**config.mk**
```make
export PLATFORM = asap7
export DESIGN_NAME = memoria_seq_banco_flat
export DESIGN_NICKNAME = d
export VERILOG_FILES = /design/src/rtl/memoria_seq_pkg.sv /design/src/rtl/memoria_seq_banco_if.sv /design/src/rtl/memoria_seq_fill.sv /design/src/rtl/memoria_seq_banco.sv /design/src/flat_wrapper.sv
export SDC_FILE = /design/constraint.sdc
export NUM_CORES = 1
export LEC_CHECK = 0
export BUFFER_PORTS_ARGS = -buffer_cell BUFx2_ASAP7_75t_R
export CAP_MARGIN = 0
export CORE_MARGIN = 2
export CORE_UTILIZATION = 44
export CORNER = BC
export DETAILED_ROUTE_END_ITERATION = 6
export HOLD_SLACK_MARGIN = 12.0
export SKIP_CTS_REPAIR_TIMING = 1
export SLEW_MARGIN = 20
export SYNTH_ARGS = -nofsm -noshare
export SYNTH_HDL_FRONTEND = slang
export SYNTH_HIERARCHICAL = 1
export SYNTH_MINIMUM_KEEP_SIZE = 0
export SYNTH_SLANG_ARGS = --single-unit
export TNS_END_PERCENT = 5
```
**constraint.sdc**
```tcl
# times in ps, capacitances in fF
create_clock -name clock -period 295 [get_ports clock]
set_input_delay 73.75 -clock clock [delete_from_list [all_inputs] [get_ports clock]]
set_output_delay 73.75 -clock clock [all_outputs]
set_load 0.5 [all_outputs]
```
**src/rtl/memoria_seq_pkg.sv**
```systemverilog
`default_nettype none
// ==== memoria_seq_pkg : state encoding, default sizes, preset pattern (rev 1.0) ====
package memoria_seq_pkg;

  localparam int DEF_DATA_WIDTH   = 4;
  localparam int DEF_ADDR_WIDTH   = 4;
  localparam int DEF_NUM_BANKS    = 4;
  localparam int PRESET_MAX_WIDTH = 64;

  typedef enum logic [1:0] {
    ST_INIT_ALL = 2'd0,
    ST_IDLE     = 2'd1,
    ST_RESTORE  = 2'd2
  } fill_state_e;

  function automatic int bank_width(input int num_banks);
    return (num_banks > 1) ? $clog2(num_banks) : 1;
  endfunction

  // One-hot word with bit (bank + addr) mod data_width set; callers keep the low data_width bits.
  function automatic logic [PRESET_MAX_WIDTH-1:0] preset_word(input int unsigned bank,
                                                              input int unsigned addr,
                                                              input int unsigned data_width);
    return PRESET_MAX_WIDTH'(1) << ((bank + addr) % data_width);
  endfunction

endpackage
`default_nettype wire

```
**src/rtl/memoria_seq_banco_if.sv**
```systemverilog
`default_nettype none
// ==== memoria_seq_banco_if : request/response bundle of the sequence memory (rev 1.0) ====
interface memoria_seq_banco_if
  import memoria_seq_pkg::*;
#(
  parameter int DATA_WIDTH = DEF_DATA_WIDTH,
  parameter int ADDR_WIDTH = DEF_ADDR_WIDTH,
  parameter int NUM_BANKS  = DEF_NUM_BANKS
);
  localparam int BANK_WIDTH = bank_width(NUM_BANKS);

  logic                  rd_en;
  logic                  wr_en;
  logic                  restore;
  logic [BANK_WIDTH-1:0] bank;
  logic [ADDR_WIDTH-1:0] address;
  logic [DATA_WIDTH-1:0] data_in;
  logic [DATA_WIDTH-1:0] data_out;
  logic                  data_valid;
  logic                  ready;

  modport master (
    output rd_en, wr_en, restore, bank, address, data_in,
    input  data_out, data_valid, ready
  );

  modport slave (
    input  rd_en, wr_en, restore, bank, address, data_in,
    output data_out, data_valid, ready
  );

endinterface
`default_nettype wire

```
**src/rtl/memoria_seq_fill.sv**
```systemverilog
`default_nettype none
// ==== memoria_seq_fill : preset fill sequencer (full init, single-bank restore) (rev 1.0) ====
module memoria_seq_fill
  import memoria_seq_pkg::*;
#(
  parameter int DATA_WIDTH = DEF_DATA_WIDTH,
  parameter int ADDR_WIDTH = DEF_ADDR_WIDTH,
  parameter int NUM_BANKS  = DEF_NUM_BANKS,
  parameter int BANK_WIDTH = bank_width(NUM_BANKS)
) (
  input  wire logic                  clock,
  input  wire logic                  reset,
  input  wire logic                  restore_req,
  input  wire logic [BANK_WIDTH-1:0] restore_bank,
  output logic                       ready,
  output logic                       fill_we,
  output logic [BANK_WIDTH-1:0]      fill_bank,
  output logic [ADDR_WIDTH-1:0]      fill_addr,
  output logic [DATA_WIDTH-1:0]      fill_data
);
  localparam int IDX_WIDTH = BANK_WIDTH + ADDR_WIDTH;
  localparam int WORDS     = NUM_BANKS * (1 << ADDR_WIDTH);

  fill_state_e           state_q, state_d;
  logic [IDX_WIDTH-1:0]  cnt_q, cnt_d;
  logic                  ready_q, ready_d;

  // cnt is {bank, addr}: init walks every word, restore starts at {bank, 0} and stops at the bank's last word.
  always_comb begin
    state_d = state_q;
    cnt_d   = cnt_q;
    case (state_q)
      ST_INIT_ALL: begin
        if (cnt_q == IDX_WIDTH'(WORDS - 1)) begin
          state_d = ST_IDLE;
          cnt_d   = '0;
        end else begin
          cnt_d = cnt_q + 1'b1;
        end
      end
      ST_IDLE: begin
        if (restore_req) begin
          state_d = ST_RESTORE;
          cnt_d   = {restore_bank, {ADDR_WIDTH{1'b0}}};
        end
      end
      ST_RESTORE: begin
        if (&cnt_q[ADDR_WIDTH-1:0]) begin
          state_d = ST_IDLE;
          cnt_d   = '0;
        end else begin
          cnt_d = cnt_q + 1'b1;
        end
      end
      default: begin
        state_d = ST_INIT_ALL;
        cnt_d   = '0;
      end
    endcase
    ready_d = (state_d == ST_IDLE);
  end

  always_ff @(posedge clock or posedge reset) begin
    if (reset) begin
      state_q <= ST_INIT_ALL;
      cnt_q   <= '0;
      ready_q <= 1'b0;
    end else begin
      state_q <= state_d;
      cnt_q   <= cnt_d;
      ready_q <= ready_d;
    end
  end

  assign ready     = ready_q;
  assign fill_we   = (state_q != ST_IDLE);
  assign fill_bank = cnt_q[IDX_WIDTH-1 -: BANK_WIDTH];
  assign fill_addr = cnt_q[ADDR_WIDTH-1:0];
  assign fill_data = DATA_WIDTH'(preset_word(32'(fill_bank), 32'(fill_addr), DATA_WIDTH));

endmodule
`default_nettype wire

```
**src/rtl/memoria_seq_banco.sv**
```systemverilog
`default_nettype none
// ==== memoria_seq_banco : banked writable sequence memory with preset fill (rev 1.0) ====
module memoria_seq_banco
  import memoria_seq_pkg::*;
#(
  parameter int DATA_WIDTH = DEF_DATA_WIDTH,
  parameter int ADDR_WIDTH = DEF_ADDR_WIDTH,
  parameter int NUM_BANKS  = DEF_NUM_BANKS
) (
  input  wire logic          clock,
  input  wire logic          reset,
  memoria_seq_banco_if.slave bus
);
  localparam int BANK_WIDTH = bank_width(NUM_BANKS);
  localparam int DEPTH      = 1 << ADDR_WIDTH;
  localparam int WORDS      = NUM_BANKS * DEPTH;
  localparam int IDX_WIDTH  = BANK_WIDTH + ADDR_WIDTH;

  logic [DATA_WIDTH-1:0] mem_q [WORDS];
  logic [DATA_WIDTH-1:0] data_out_q, data_out_d;
  logic                  data_valid_q, data_valid_d;

  logic                  ready;
  logic                  fill_we;
  logic [BANK_WIDTH-1:0] fill_bank;
  logic [ADDR_WIDTH-1:0] fill_addr;
  logic [DATA_WIDTH-1:0] fill_data;

  logic                  bank_ok;
  logic                  accept;
  logic                  rd_fire;
  logic                  user_we;
  logic                  restore_req;
  logic                  wr_we;
  logic [IDX_WIDTH-1:0]  rd_idx;
  logic [IDX_WIDTH-1:0]  wr_idx;
  logic [DATA_WIDTH-1:0] wr_data;

  memoria_seq_fill #(
    .DATA_WIDTH (DATA_WIDTH),
    .ADDR_WIDTH (ADDR_WIDTH),
    .NUM_BANKS  (NUM_BANKS),
    .BANK_WIDTH (BANK_WIDTH)
  ) u_fill (
    .clock        (clock),
    .reset        (reset),
    .restore_req  (restore_req),
    .restore_bank (bus.bank),
    .ready        (ready),
    .fill_we      (fill_we),
    .fill_bank    (fill_bank),
    .fill_addr    (fill_addr),
    .fill_data    (fill_data)
  );

  // A restore pulse pre-empts any read or write presented in the same cycle.
  always_comb begin
    bank_ok     = 32'(bus.bank) < NUM_BANKS;
    accept      = ready & ~bus.restore;
    rd_fire     = accept & bus.rd_en;
    user_we     = accept & bus.wr_en & bank_ok;
    restore_req = ready & bus.restore & bank_ok;
    rd_idx      = bank_ok ? {bus.bank, bus.address} : '0;

    wr_we   = fill_we | user_we;
    wr_idx  = fill_we ? {fill_bank, fill_addr} : {bus.bank, bus.address};
    wr_data = fill_we ? fill_data : bus.data_in;

    data_valid_d = rd_fire;
    data_out_d   = data_out_q;
    if (rd_fire) begin
      data_out_d = bank_ok ? mem_q[rd_idx] : '0;
    end
  end

  always_ff @(posedge clock) begin
    if (wr_we) begin
      mem_q[wr_idx] <= wr_data;
    end
  end

  always_ff @(posedge clock or posedge reset) begin
    if (reset) begin
      data_out_q   <= '0;
      data_valid_q <= 1'b0;
    end else begin
      data_out_q   <= data_out_d;
      data_valid_q <= data_valid_d;
    end
  end

  assign bus.data_out   = data_out_q;
  assign bus.data_valid = data_valid_q;
  assign bus.ready      = ready;

endmodule
`default_nettype wire

```
**src/flat_wrapper.sv**
```systemverilog
// flat-port wrapper written by rule: the top's interface ports become plain ports
module memoria_seq_banco_flat import memoria_seq_pkg::*;
#(
  parameter int DATA_WIDTH = DEF_DATA_WIDTH,
  parameter int ADDR_WIDTH = DEF_ADDR_WIDTH,
  parameter int NUM_BANKS  = DEF_NUM_BANKS
)
  (clock, reset, bus_rd_en, bus_wr_en, bus_restore, bus_bank, bus_address, bus_data_in, bus_data_out, bus_data_valid, bus_ready);
  memoria_seq_banco_if #(.DATA_WIDTH(DATA_WIDTH), .ADDR_WIDTH(ADDR_WIDTH), .NUM_BANKS(NUM_BANKS)) bus_i ();
  input  wire logic clock;
  input  wire logic reset;
  input wire logic [$bits(bus_i.rd_en)-1:0] bus_rd_en;
  input wire logic [$bits(bus_i.wr_en)-1:0] bus_wr_en;
  input wire logic [$bits(bus_i.restore)-1:0] bus_restore;
  input wire logic [$bits(bus_i.bank)-1:0] bus_bank;
  input wire logic [$bits(bus_i.address)-1:0] bus_address;
  input wire logic [$bits(bus_i.data_in)-1:0] bus_data_in;
  output wire logic [$bits(bus_i.data_out)-1:0] bus_data_out;
  output wire logic [$bits(bus_i.data_valid)-1:0] bus_data_valid;
  output wire logic [$bits(bus_i.ready)-1:0] bus_ready;
  assign bus_i.rd_en = bus_rd_en;
  assign bus_i.wr_en = bus_wr_en;
  assign bus_i.restore = bus_restore;
  assign bus_i.bank = bus_bank;
  assign bus_i.address = bus_address;
  assign bus_i.data_in = bus_data_in;
  assign bus_data_out = bus_i.data_out;
  assign bus_data_valid = bus_i.data_valid;
  assign bus_ready = bus_i.ready;
  memoria_seq_banco #(.DATA_WIDTH(DATA_WIDTH), .ADDR_WIDTH(ADDR_WIDTH), .NUM_BANKS(NUM_BANKS)) u_core (.clock(clock), .reset(reset), .bus(bus_i));
endmodule
```
After elaboration in Yosys (flattened, before gate mapping). Memory sizes are Yosys's and may differ from the RTL's. A register that Yosys moved wholly into a read port is not among the register bits. Index checks and enable logic that the tools add are counted.

Flip-flop bits (word level): 10. Latch bits: 0. Memory bits (writable): 256. ROM bits: 0. Bits of input ports: 15. Output and inout port bits: 6. Logic and storage cells: 34. Memories kept: 1.

Memory list: u_core.mem_q (depth 64, width 4, read ports 1, clocked after memory_dff 1, wr ports 1, RTL line memoria_seq_banco.sv:19) `logic [DATA_WIDTH-1:0] mem_q [WORDS];`.

Add/sub/neg operators: 2. Multiply operators: 0. Divide/modulo/power cells: 0. $lt $le $gt $ge: 0. Eq/ne operators: 6. Shift operators: 1. Muxes and demuxes: 12. Bitwise gates (word level): 6. Reduce and logical (&&, ||, !) cells: 2.

Operators with widths (count): $mux 6 (4); $pmux 6 s3 (1); $add 6x1->6 const B (1); $eq 6x6->1 const B (1); $mux 2 (3); $pmux 2 s3 (1); $and 1x1->1 (4); $eq 2x1->1 const B (2); $mux 4 (1); $ne 2x1->1 const B (2); $reduce_and 4->1 (1); $shl 1x2->4 const A (1); $add 2x2->2 (1); $eq 2x2->1 const B (1); $logic_not 2->1 (1); $mux 1 (2); $not 1->1 (1); $or 1x1->1 (1).

Longest topological paths before layout. Gate-level depths: netlist of the first run.

Depth after elaboration: 6. Gate-level depth with buffers: 11.

Hierarchy. The synthesis of the first run kept the hierarchy.

By module, submodules not included: memoria_seq_banco (instances 1, cells an instance 1514, area an instance 193.360 um^2, seq. area each 76.545 um^2); memoria_seq_fill (instances 1, cells an instance 67, area an instance 8.544 um^2, seq. area each 3.033 um^2).

Least setup slack after synthesis of the first run. Ideal clock, no wire load.

Path type: reg-to-reg. Start point: reg u_core.u_fill.state_q[0]. End point: mem u_core/mem_q[10][3] in the netlist's numbering. Setup time: 15.1 ps. Arrival: 249.1 ps. Data required time: 279.9 ps. Setup slack: 30.8 ps. Stages on the path, launching flop included: 12. Path buffers: 4. Cell sequence: DFFASRHQNx1 -> BUFx6f -> INVx3 -> NAND2x1 -> INVx2 -> BUFx4f -> AOI21x1 -> AND3x1 -> BUFx3 -> BUFx3 -> AO21x1 -> OA21x2.

Cells in the longest elaborated chain, start to end: 4.

RTL lines: from (decl) (RTL line memoria_seq_fill.sv:24) `fill_state_e state_q, state_d;`; from (signal assigned) (RTL line memoria_seq_fill.sv:69) `state_q <= state_d;`; $ne 2x1->1 * (RTL line memoria_seq_fill.sv:76) `assign fill_we = (state_q != ST_IDLE);`; net u_core.fill_we (RTL line memoria_seq_banco.sv:24) `logic fill_we;`; $or 1x1->1 (RTL line memoria_seq_banco.sv:65) `wr_we = fill_we | user_we;`; $mux 1 (RTL line memoria_seq_banco.sv:77) `if (wr_we) begin`; $mux 1 (not written as such) (RTL line memoria_seq_banco.sv:78) `mem_q[wr_idx] <= wr_data;`; to (decl) (RTL line memoria_seq_banco.sv:19).

The timed path passes the listed nets; every way through them passes the cells marked *.

Worst setup path after layout of the first run.
Start point: reg u_core.u_fill.state_q[0]. End point: mem u_core/mem_q[60][3] in the netlist's numbering.

The elaborated chain is that of the path after synthesis.

==> results of run 1 <==
layer usage:
metal | part of all wire (%) | up-vias
M4 | 6.3 | 50
M3 | 48 | 547
M2 | 44 | 7561
M1 | - | 5261
M5 | 1.8 | 0
M7 | 0 | -
M6 | 0 | 0
registers in the layout, summed over array words and instances (netlist names):
register and count:
u_core/u_fill/cnt_q 6, u_core/mem_q 256, u_core/u_fill/state_q 2, u_core/bus.data_out 4
u_core/bus.data_valid 1
per-stage QoR:
| step | hold slack [ps] | total power [mW] | instance area (sq um) |
|---|---|---|---|
| CTS | 11.4 | 2.67 | 212 |
| detailed placement | 35.9 | 1.57 | 205 |
| floorplan | 34.7 | 1.53 | 202 |
| global route | 23.8 | 2.71 | 212 |
| finish | 26.6 | 2.66 | 212 |
| global placement | 35.4 | 1.57 | 205 |
report_power, final:
part	leakage (nW)	internal [mW]	switching (mW)
registers	40.3	1.35	0.00196
clock network	6.68	0.634	0.501
logic	101	0.0771	0.0862
how the worst min path moves through the flow:
| stage | end | depth (start not counted) | slack, ps |
|---|---|---|---|
| after detailed placement | u_core/mem_q[46][1] | 1 | 36 |
| after CTS | u_core/bus.data_valid | 2 | 11 |
| after global routing | u_core/bus.data_valid | 3 | 24 |
| after floorplan | u_core/mem_q[46][3] | 1 | 35 |
| after global placement | u_core/mem_q[46][1] | 1 | 35 |
| final | u_core/bus.data_valid | 3 | 27 |
logic make-up after synthesis:
kind of cell	after synthesis	synth area share, %
flops	269	39.4
compound gates	592	31.6
simple gates	439	19.9
buf+inv	276	8.86
other cells	2	0.0433
xor+xnor	3	0.238
cell type report:
cell class	count	area [sq um]	share of cell area [%]
tie	13	0.569	0.268
inverter	146	6.52	3.08
tap	156	4.55	2.15
clock buffer	26	6.74	3.18
timing repair buffer	93	9.37	4.42
sequential	269	79.6	37.6
multi-input combinational	1034	104	49.3
clock inverter	2	0.146	0.0688
cell usage after synthesis (all sizes together):
library cell	count	area, sq um
AND2	21	1.84
AND3	16	1.52
AND4	1	0.102
AND5	2	0.408
AO21	164	14.4
AO211	2	0.467
AO22	1	0.146
AO221	24	3.50
AO32	1	0.117
AOI21	72	8.40
AOI211	7	1.22
AOI221	2	0.408
BUF	130	11.4
DFFASRHQN	13	4.93
DFFHQN	256	74.6
INV	146	6.50
NAND2	228	21.2
NOR2	120	10.5
OA21	215	21.9
OA211	88	10.3
OA22	4	0.583
OA221	8	1.87
OAI21	3	0.350
OAI22	1	0.146
OR2	26	2.27
OR3	23	2.06
OR4	1	0.117
OR5	1	0.117
TIEHI	2	0.0875
XNOR2	1	0.160
XOR2	2	0.321
worst reg2reg max path, stage by stage, from the launching register on:
cell and delay, ps:
DFFASRHQNx1 49, INVx3 8, NAND2x1 30, INVx3 28
AO21x1 42, AND3x1 21, BUFx3 23, NAND2x1 47
OA21x2 26
==> run metrics, run 1 <==
fraction of layout cells with a size suffix above 1=33.0%; M3 global-route usage=15.7%; period utilization=96.5%; row cnt=78; clk buf depth=3; GRT Util Overall=7.81%; Initial Utilization=44.9%; worst rel slew slack=73.7%; largest net degree at the start of global routing=32; vias in the first global route=11700; Vias/cell=7.72; Critical Path Max Stage Delay=49 ps; die width=25.4 um; critical path type=register to register; die extent in y=25.4 um; Routed M3 length=2080 um; cell count after placement=1710; Antenna diodes=0; Iter 0 DRT Violations=338; Reg2Reg Launch Point=u_core/u_fill/state_q[0]; # fillers=2322; HPWL after detailed placement=2990 um; most frequent cells in the layout=DFFHQNx1 (256), OA21x2 (215), NAND2x1 (207); Core Util, Final=47.2%; Min Clock Period, post-route=285 ps; synth warn=34; CTS tree=built; M4 Resource Use GR=1.22%; RSZ-0062 raised after global routing=false; final setup TNS=0 ps; Worst Hold Class=input pin to async pin; Synth Instances=1581; Routed Antenna Nets=0; Cell Chain, Critical Path=INVx3 > NAND2x1 > INVx3 > AO21x1 > AND3x1 > BUFx3 > NAND2x1 > OA21x2; Seq cells post-synth=269; Hold Vio Cnt, Final=0; via count=13400; PD cells=12500 mW/mm^2; worst ir drop on vdd=6.86 mV; total gr overflow=0; Routed WL per cell=2.49 um; post-synth cell types=43; CTS buffer count=16; M4 Routed Length=272 um; leak pwr=147 nW; register area share after synthesis=39.4%; Critical Path Stages=8; number of buffers and inverters on the critical path=3; crit-path leading delay family=simple AND/OR/NAND/NOR gates; pre-CTS setup slack=5.22 ps; Worst EP required=348 ps; gpl congestion=0.560; Slew @ Worst Pin=84.3 ps; DRT Wirelength=4330 um; CTS clk-pin slew, worst paths=14 ps; arrival time at the worst endpoint=338 ps; reg2reg path depth=8; port bufs=20; GR peak layer=M2; worst-path cell with the longest stage delay=DFFASRHQNx1; Area growth, synth to finish=4.94%; Crit. End Element=register; worst clock skew=6.86 ps; crit path to=u_core/mem_q[60][3]; H-tree Lvls=1; Setup crit start=u_core/u_fill/state_q[0]; 1st-pass router iterations=4; CTS root buf=BUFx8; io pins=21; worst skew pair latency=66 ps; Worst Path Max Fanout=18; first-pass GRT wire length=6540 um; Die Footprint=646 sq um; max frequency=3510 MHz; Residual DRC=0; max-cap violation count=0; M2 wire length=1900 um; fin cells=1739; critical path startpoint category=register; setup slack after layout=10.4 ps; routing usage on M2=19.9%; commonest non-fill, non-tap cell in the layout=DFFHQNx1; outcome=finished clean; CORE AREA=449 sq um; TritonCTS Sinks=269; nets@finish=1588; Max Slew Vio Count=0; Worst R2R End=u_core/mem_q[60][3]; synthesized cell area=202 sq um; FF-to-FF setup slack=10 ps; final setup violation count=0; Mapped Avg Cell Area=0.128 sq um
Note: power is estimated with default switching activity, not from simulation.
==> inputs of run 2 (changes only) <==
--- a/config.mk
+++ b/config.mk
@@ -12,6 +12,7 @@
 export CORNER = BC
 export DETAILED_ROUTE_END_ITERATION = 6
 export HOLD_SLACK_MARGIN = 12.0
+export RECOVER_POWER = 100
 export SKIP_CTS_REPAIR_TIMING = 1
 export SLEW_MARGIN = 20
 export SYNTH_ARGS = -nofsm -noshare
==> run 2 against run 1 <==
  * Non-clock buffer count unchanged
  * Global-route usage unchanged
  * Total power hardly changed
  * Sequential share of layout area grew 0.098 points
  * Combinational power hardly changed
==> run metrics, run 2 (same netlist as run 1, synthesis figures left out) <==
outcome=finished clean; critical path type=register to register; leak pwr=147 nW; clk buf depth=3; Routed Antenna Nets=0; PD cells=12600 mW/mm^2; M4 Routed Length=272 um; 1st-pass router iterations=4; via count=13400; TritonCTS Sinks=269; Power Internal=2.07 mW; CTS clk-pin slew, worst paths=14 ps; port bufs=20; Crit. End Element=register; final setup TNS=0 ps; RSZ-0062 raised after global routing=false; number of buffers and inverters on the critical path=3; first-pass GRT wire length=6540 um; M2 wire length=1900 um; die width=25.4 um; reg2reg path depth=9; fraction of layout cells with a size suffix above 1=32.7%; worst rel slew slack=73.5%; Max Slew Vio Count=0; Routed M3 length=2080 um; Die Footprint=646 sq um; cell count after placement=1710; CTS tree=built; GRT Util Overall=7.81%; Cell Chain, Critical Path=INVx3 > NAND2x1 > INVx3 > AO21x1 > AND3x1 > BUFx3 > NAND2x1 > NAND2x1 > OA21x2; Worst R2R End=u_core/mem_q[59][1]; Routed WL per cell=2.49 um; final setup violation count=0; CORE AREA=449 sq um; Setup crit start=u_core/u_fill/state_q[0]; row cnt=78; worst clock skew=6.95 ps; period utilization=96.8%; worst skew pair latency=65 ps; die extent in y=25.4 um; DRT Wirelength=4330 um; Worst Path Max Fanout=18; nets@finish=1588; Critical Path Max Stage Delay=49 ps; arrival time at the worst endpoint=340 ps; most frequent cells in the layout=DFFHQNx1 (256), OA21x2 (215), NAND2x1 (211); HPWL after detailed placement=2990 um; Initial Utilization=44.9%; commonest non-fill, non-tap cell in the layout=DFFHQNx1; Min Clock Period, post-route=285 ps; Hold Vio Cnt, Final=0; CTS buffer count=16; largest net degree at the start of global routing=32; clock power share=42.8%; Vias/cell=7.73; Most flops, register=u_core/mem_q; Sw Pwr=0.591 mW; max FFs per register=256; max-cap violation count=0; Worst Hold Class=input pin to async pin; worst-path cell with the longest stage delay=DFFASRHQNx1; Iter 0 DRT Violations=319; gpl congestion=0.560; total gr overflow=0; Power, Total=2.66 mW; Reg2Reg Launch Point=u_core/u_fill/state_q[0]; fin cells=1739; fin area=211 sq um; post-placement cell area=205 sq um; max frequency=3500 MHz; io pins=21; combinational power share=6.2%; Antenna diodes=0; Slew @ Worst Pin=84.7 ps; vias in the first global route=11700; crit-path leading delay family=simple AND/OR/NAND/NOR gates; switch share=22.2%; Seq pwr share=51.1%; most used cell, CP=NAND2x1; Residual DRC=0; H-tree Lvls=1; critical path startpoint category=register; Worst EP required=349 ps; Area growth, synth to finish=4.67%; CTS root buf=BUFx8; worst ir drop on vdd=6.82 mV; FF-to-FF setup slack=10 ps
==> run 2: how the worst max path moves through the flow <==
stage	end	depth (start not counted)
floorplan	u_core/mem_q[10][3]	11
global placement	u_core/mem_q[15][1]	7
detailed placement	u_core/mem_q[15][1]	7
CTS	u_core/mem_q[34][1]	9
global route	u_core/mem_q[59][3]	9
finish	u_core/mem_q[59][1]	9
==> run 2: area by class of cell <==
type	count	area [sq um]
Tie cell	13	0.569
Timing Repair Buffer	93	9.19
Clock inverter	2	0.146
Fill cell	2327	238
Multi-Input combinational cell	1034	104
Sequential cell	269	79.6
Tap cell	156	4.55
Inverter	146	6.52
Clock buffer	26	6.74
==> run 2: through the flow <==
step	util (%)	hold WS [ps]	setup slack, ps
after floorplan	-	34.7	30.8
after global placement	45.6	35.4	8.48
after detailed placement	45.6	35.9	5.22
after CTS	47.1	11.4	11.3
after global routing	47.0	23.8	2.74
final	47.0	27.2	9.57
==> run 2: per-layer routing <==
layer | part of all wire (%) | vias up | global-route usage (%)
M7 | 0 | - | 0
M6 | 0 | 0 | 0
M5 | 1.8 | 0 | 0.979
M4 | 6.3 | 55 | 1.22
M3 | 48 | 547 | 15.7
M2 | 44 | 7573 | 19.9
M1 | - | 5261 | -
==> run 2: tightest hold or removal path, cell delays in order <==
cell	delay, ps
BUFx2	10
BUFx2	13
INVx1	17
==> run 2: power groups by stage <==
stage          logic, mW  clock network [mW]  registers, mW
6_report           0.164                1.14           1.36
5_1_grt            0.170                1.18           1.35
4_1_cts            0.164                1.15           1.36
3_5_place_dp       0.163                   0           1.40
3_3_place_gp       0.163                   0           1.40
2_1_floorplan      0.132                   0           1.40
==> inputs of run 3 (changes only) <==
--- a/config.mk
+++ b/config.mk
@@ -7,11 +7,14 @@
 export LEC_CHECK = 0
 export BUFFER_PORTS_ARGS = -buffer_cell BUFx2_ASAP7_75t_R
 export CAP_MARGIN = 0
+export CELL_PAD_IN_SITES_DETAIL_PLACEMENT = 0
+export CELL_PAD_IN_SITES_GLOBAL_PLACEMENT = 1
 export CORE_MARGIN = 2
 export CORE_UTILIZATION = 44
 export CORNER = BC
 export DETAILED_ROUTE_END_ITERATION = 6
 export HOLD_SLACK_MARGIN = 12.0
+export PLACE_DENSITY_LB_ADDON = 0.1
 export RECOVER_POWER = 100
 export SKIP_CTS_REPAIR_TIMING = 1
 export SLEW_MARGIN = 20
==> run 3 against run 2 <==
  * Die area unchanged
  * Sequential share of layout area up 0.53 points
  * Wire length up 3.3%
  * Maximum frequency about the same
  * Final area down 1.4%
  * Clock power down 6%
  * Combinational power down 5%
  * Hold slack worse by 0.94 ps
  * Critical path depth down 1
  * Sequential cell count unchanged
  * Global-route usage up 0.25 points
  * Sequential power about the same
  * Largest cell class unchanged
==> run metrics, run 3 (same netlist as run 1, synthesis figures left out) <==
outcome=finished clean; DRT Wirelength=4470 um; clk buf depth=3; clock power share=41.5%; Hold Vio Cnt, Final=0; Reg2Reg Launch Point=u_core/u_fill/state_q[0]; leak pwr=143 nW; critical path startpoint category=register; nets@finish=1579; max FFs per register=256; Setup crit start=u_core/u_fill/state_q[0]; Antenna diodes=0; Most flops, register=u_core/mem_q; die extent in y=25.4 um; arrival time at the worst endpoint=341 ps; port bufs=20; switch share=23.6%; Routed Antenna Nets=0; period utilization=96.7%; worst rel slew slack=51.2%; gpl congestion=0.559; final setup TNS=0 ps; Sw Pwr=0.611 mW; most frequent cells in the layout=DFFHQNx1 (256), NAND2x1 (222), OA21x2 (215); Min Clock Period, post-route=285 ps; die width=25.4 um; Die Footprint=646 sq um; Power Internal=1.98 mW; GRT Util Overall=8.06%; 1st-pass router iterations=5; max-cap violation count=0; fraction of layout cells with a size suffix above 1=31.3%; CTS buffer count=17; # fillers=2277; CTS root buf=BUFx8; vias in the first global route=11700; HPWL after detailed placement=3110 um; final setup violation count=0; Hold WS=26.3 ps; largest net degree at the start of global routing=46; FF-to-FF setup slack=10 ps; max frequency=3510 MHz; Iter 0 DRT Violations=333; total gr overflow=0; Worst EP required=351 ps; commonest non-fill, non-tap cell in the layout=DFFHQNx1; CTS tree=built; Area growth, synth to finish=3.20%; Crit. End Element=register; Residual DRC=0; combinational power share=6.0%; CORE AREA=449 sq um; Routed WL per cell=2.59 um; cell count after placement=1700; Worst Hold Class=input pin to async pin; fin cells=1729; via count=13500; crit path to=u_core/mem_q[58][3]; Slew @ Worst Pin=156 ps; worst clock skew=8.39 ps; TritonCTS Sinks=269; RSZ-0062 raised after global routing=false; io pins=21; worst skew pair latency=70 ps; Seq pwr share=52.4%; critical path type=register to register; first-pass GRT wire length=6680 um; H-tree Lvls=1; Initial Utilization=44.9%; Vias/cell=7.81; PD cells=12400 mW/mm^2; row cnt=78; reg2reg path depth=8; Worst R2R End=u_core/mem_q[58][3]; CTS clk-pin slew, worst paths=15 ps; Max Slew Vio Count=0; Worst Path Max Fanout=29; worst ir drop on vdd=7.71 mV
## run 3: changes by cell type in the layout (fill, tap and decap cells not counted), sizes merged
cell and delta:
BUF -13, CKINVDC +1, INV +2
## run 3: cell type report
type                    count  area, sq um  share of cell area [%]
clock inverters             5        0.773                   0.371
flip-flops and latches    269         79.6                    38.2
multi-input cells        1034          103                    49.5
tie cells                  13        0.569                   0.273
well taps                 156         4.55                    2.18
repair buffers             83         7.49                    3.60
clock buffers              23         5.70                    2.74
inverters                 146         6.50                    3.12
## run 3: stage by stage
stage / worst slack [ps] / total power [mW] / utilization, % / area, sq um
2_1_floorplan: 30.8 / 1.53 / - / 202
3_3_place_gp: 15.1 / 1.56 / 45.4 / 204
3_5_place_dp: 14.2 / 1.56 / 45.4 / 204
4_1_cts: 21.9 / 2.60 / 46.9 / 211
5_1_grt: 0.869 / 2.65 / 46.4 / 208
6_report: 9.82 / 2.59 / 46.4 / 208
## run 3: power by group through the flow
stage | logic [mW] | clock network, mW | registers, mW
after floorplan | 0.132 | 0 | 1.40
after CTS | 0.156 | 1.09 | 1.36
final | 0.156 | 1.07 | 1.36
after detailed placement | 0.156 | 0 | 1.40
after global routing | 0.163 | 1.13 | 1.35
after global placement | 0.156 | 0 | 1.40
## run 3: worst min path at each step
| stage | start | end | slack [ps] | cells past startpoint |
|---|---|---|---|---|
| after floorplan | u_core/mem_q[46][3] | u_core/mem_q[46][3] | 35 | 1 |
| after global placement | u_core/mem_q[44][3] | u_core/mem_q[44][3] | 36 | 1 |
| after detailed placement | u_core/mem_q[6][1] | u_core/mem_q[6][1] | 36 | 1 |
| after CTS | reset | u_core/bus.data_out[3] | 11 | 2 |
| after global routing | reset | u_core/bus.data_out[3] | 25 | 3 |
| final | reset | u_core/bus.data_out[3] | 26 | 3 |
## run 3: critical path: stages (launching register included)
cell and delay (ps):
DFFASRHQNx1 49, INVx3 7, NAND2x1 22, INVx2 30
AO21x1 28, OA211x2 41, BUFx6f 24, NAND2x1 29
OA21x2 22
## run 3: metal layers
metal	vias up	track usage, %	part of all wire [%]	wire [um]
M3	557	16.6	49	2180
M1	5242	-	-	-
M7	-	0	0	0
M6	0	0	0	0
M5	0	1.08	1.6	72
M4	61	1.30	6.4	286
M2	7646	20.0	43	1930
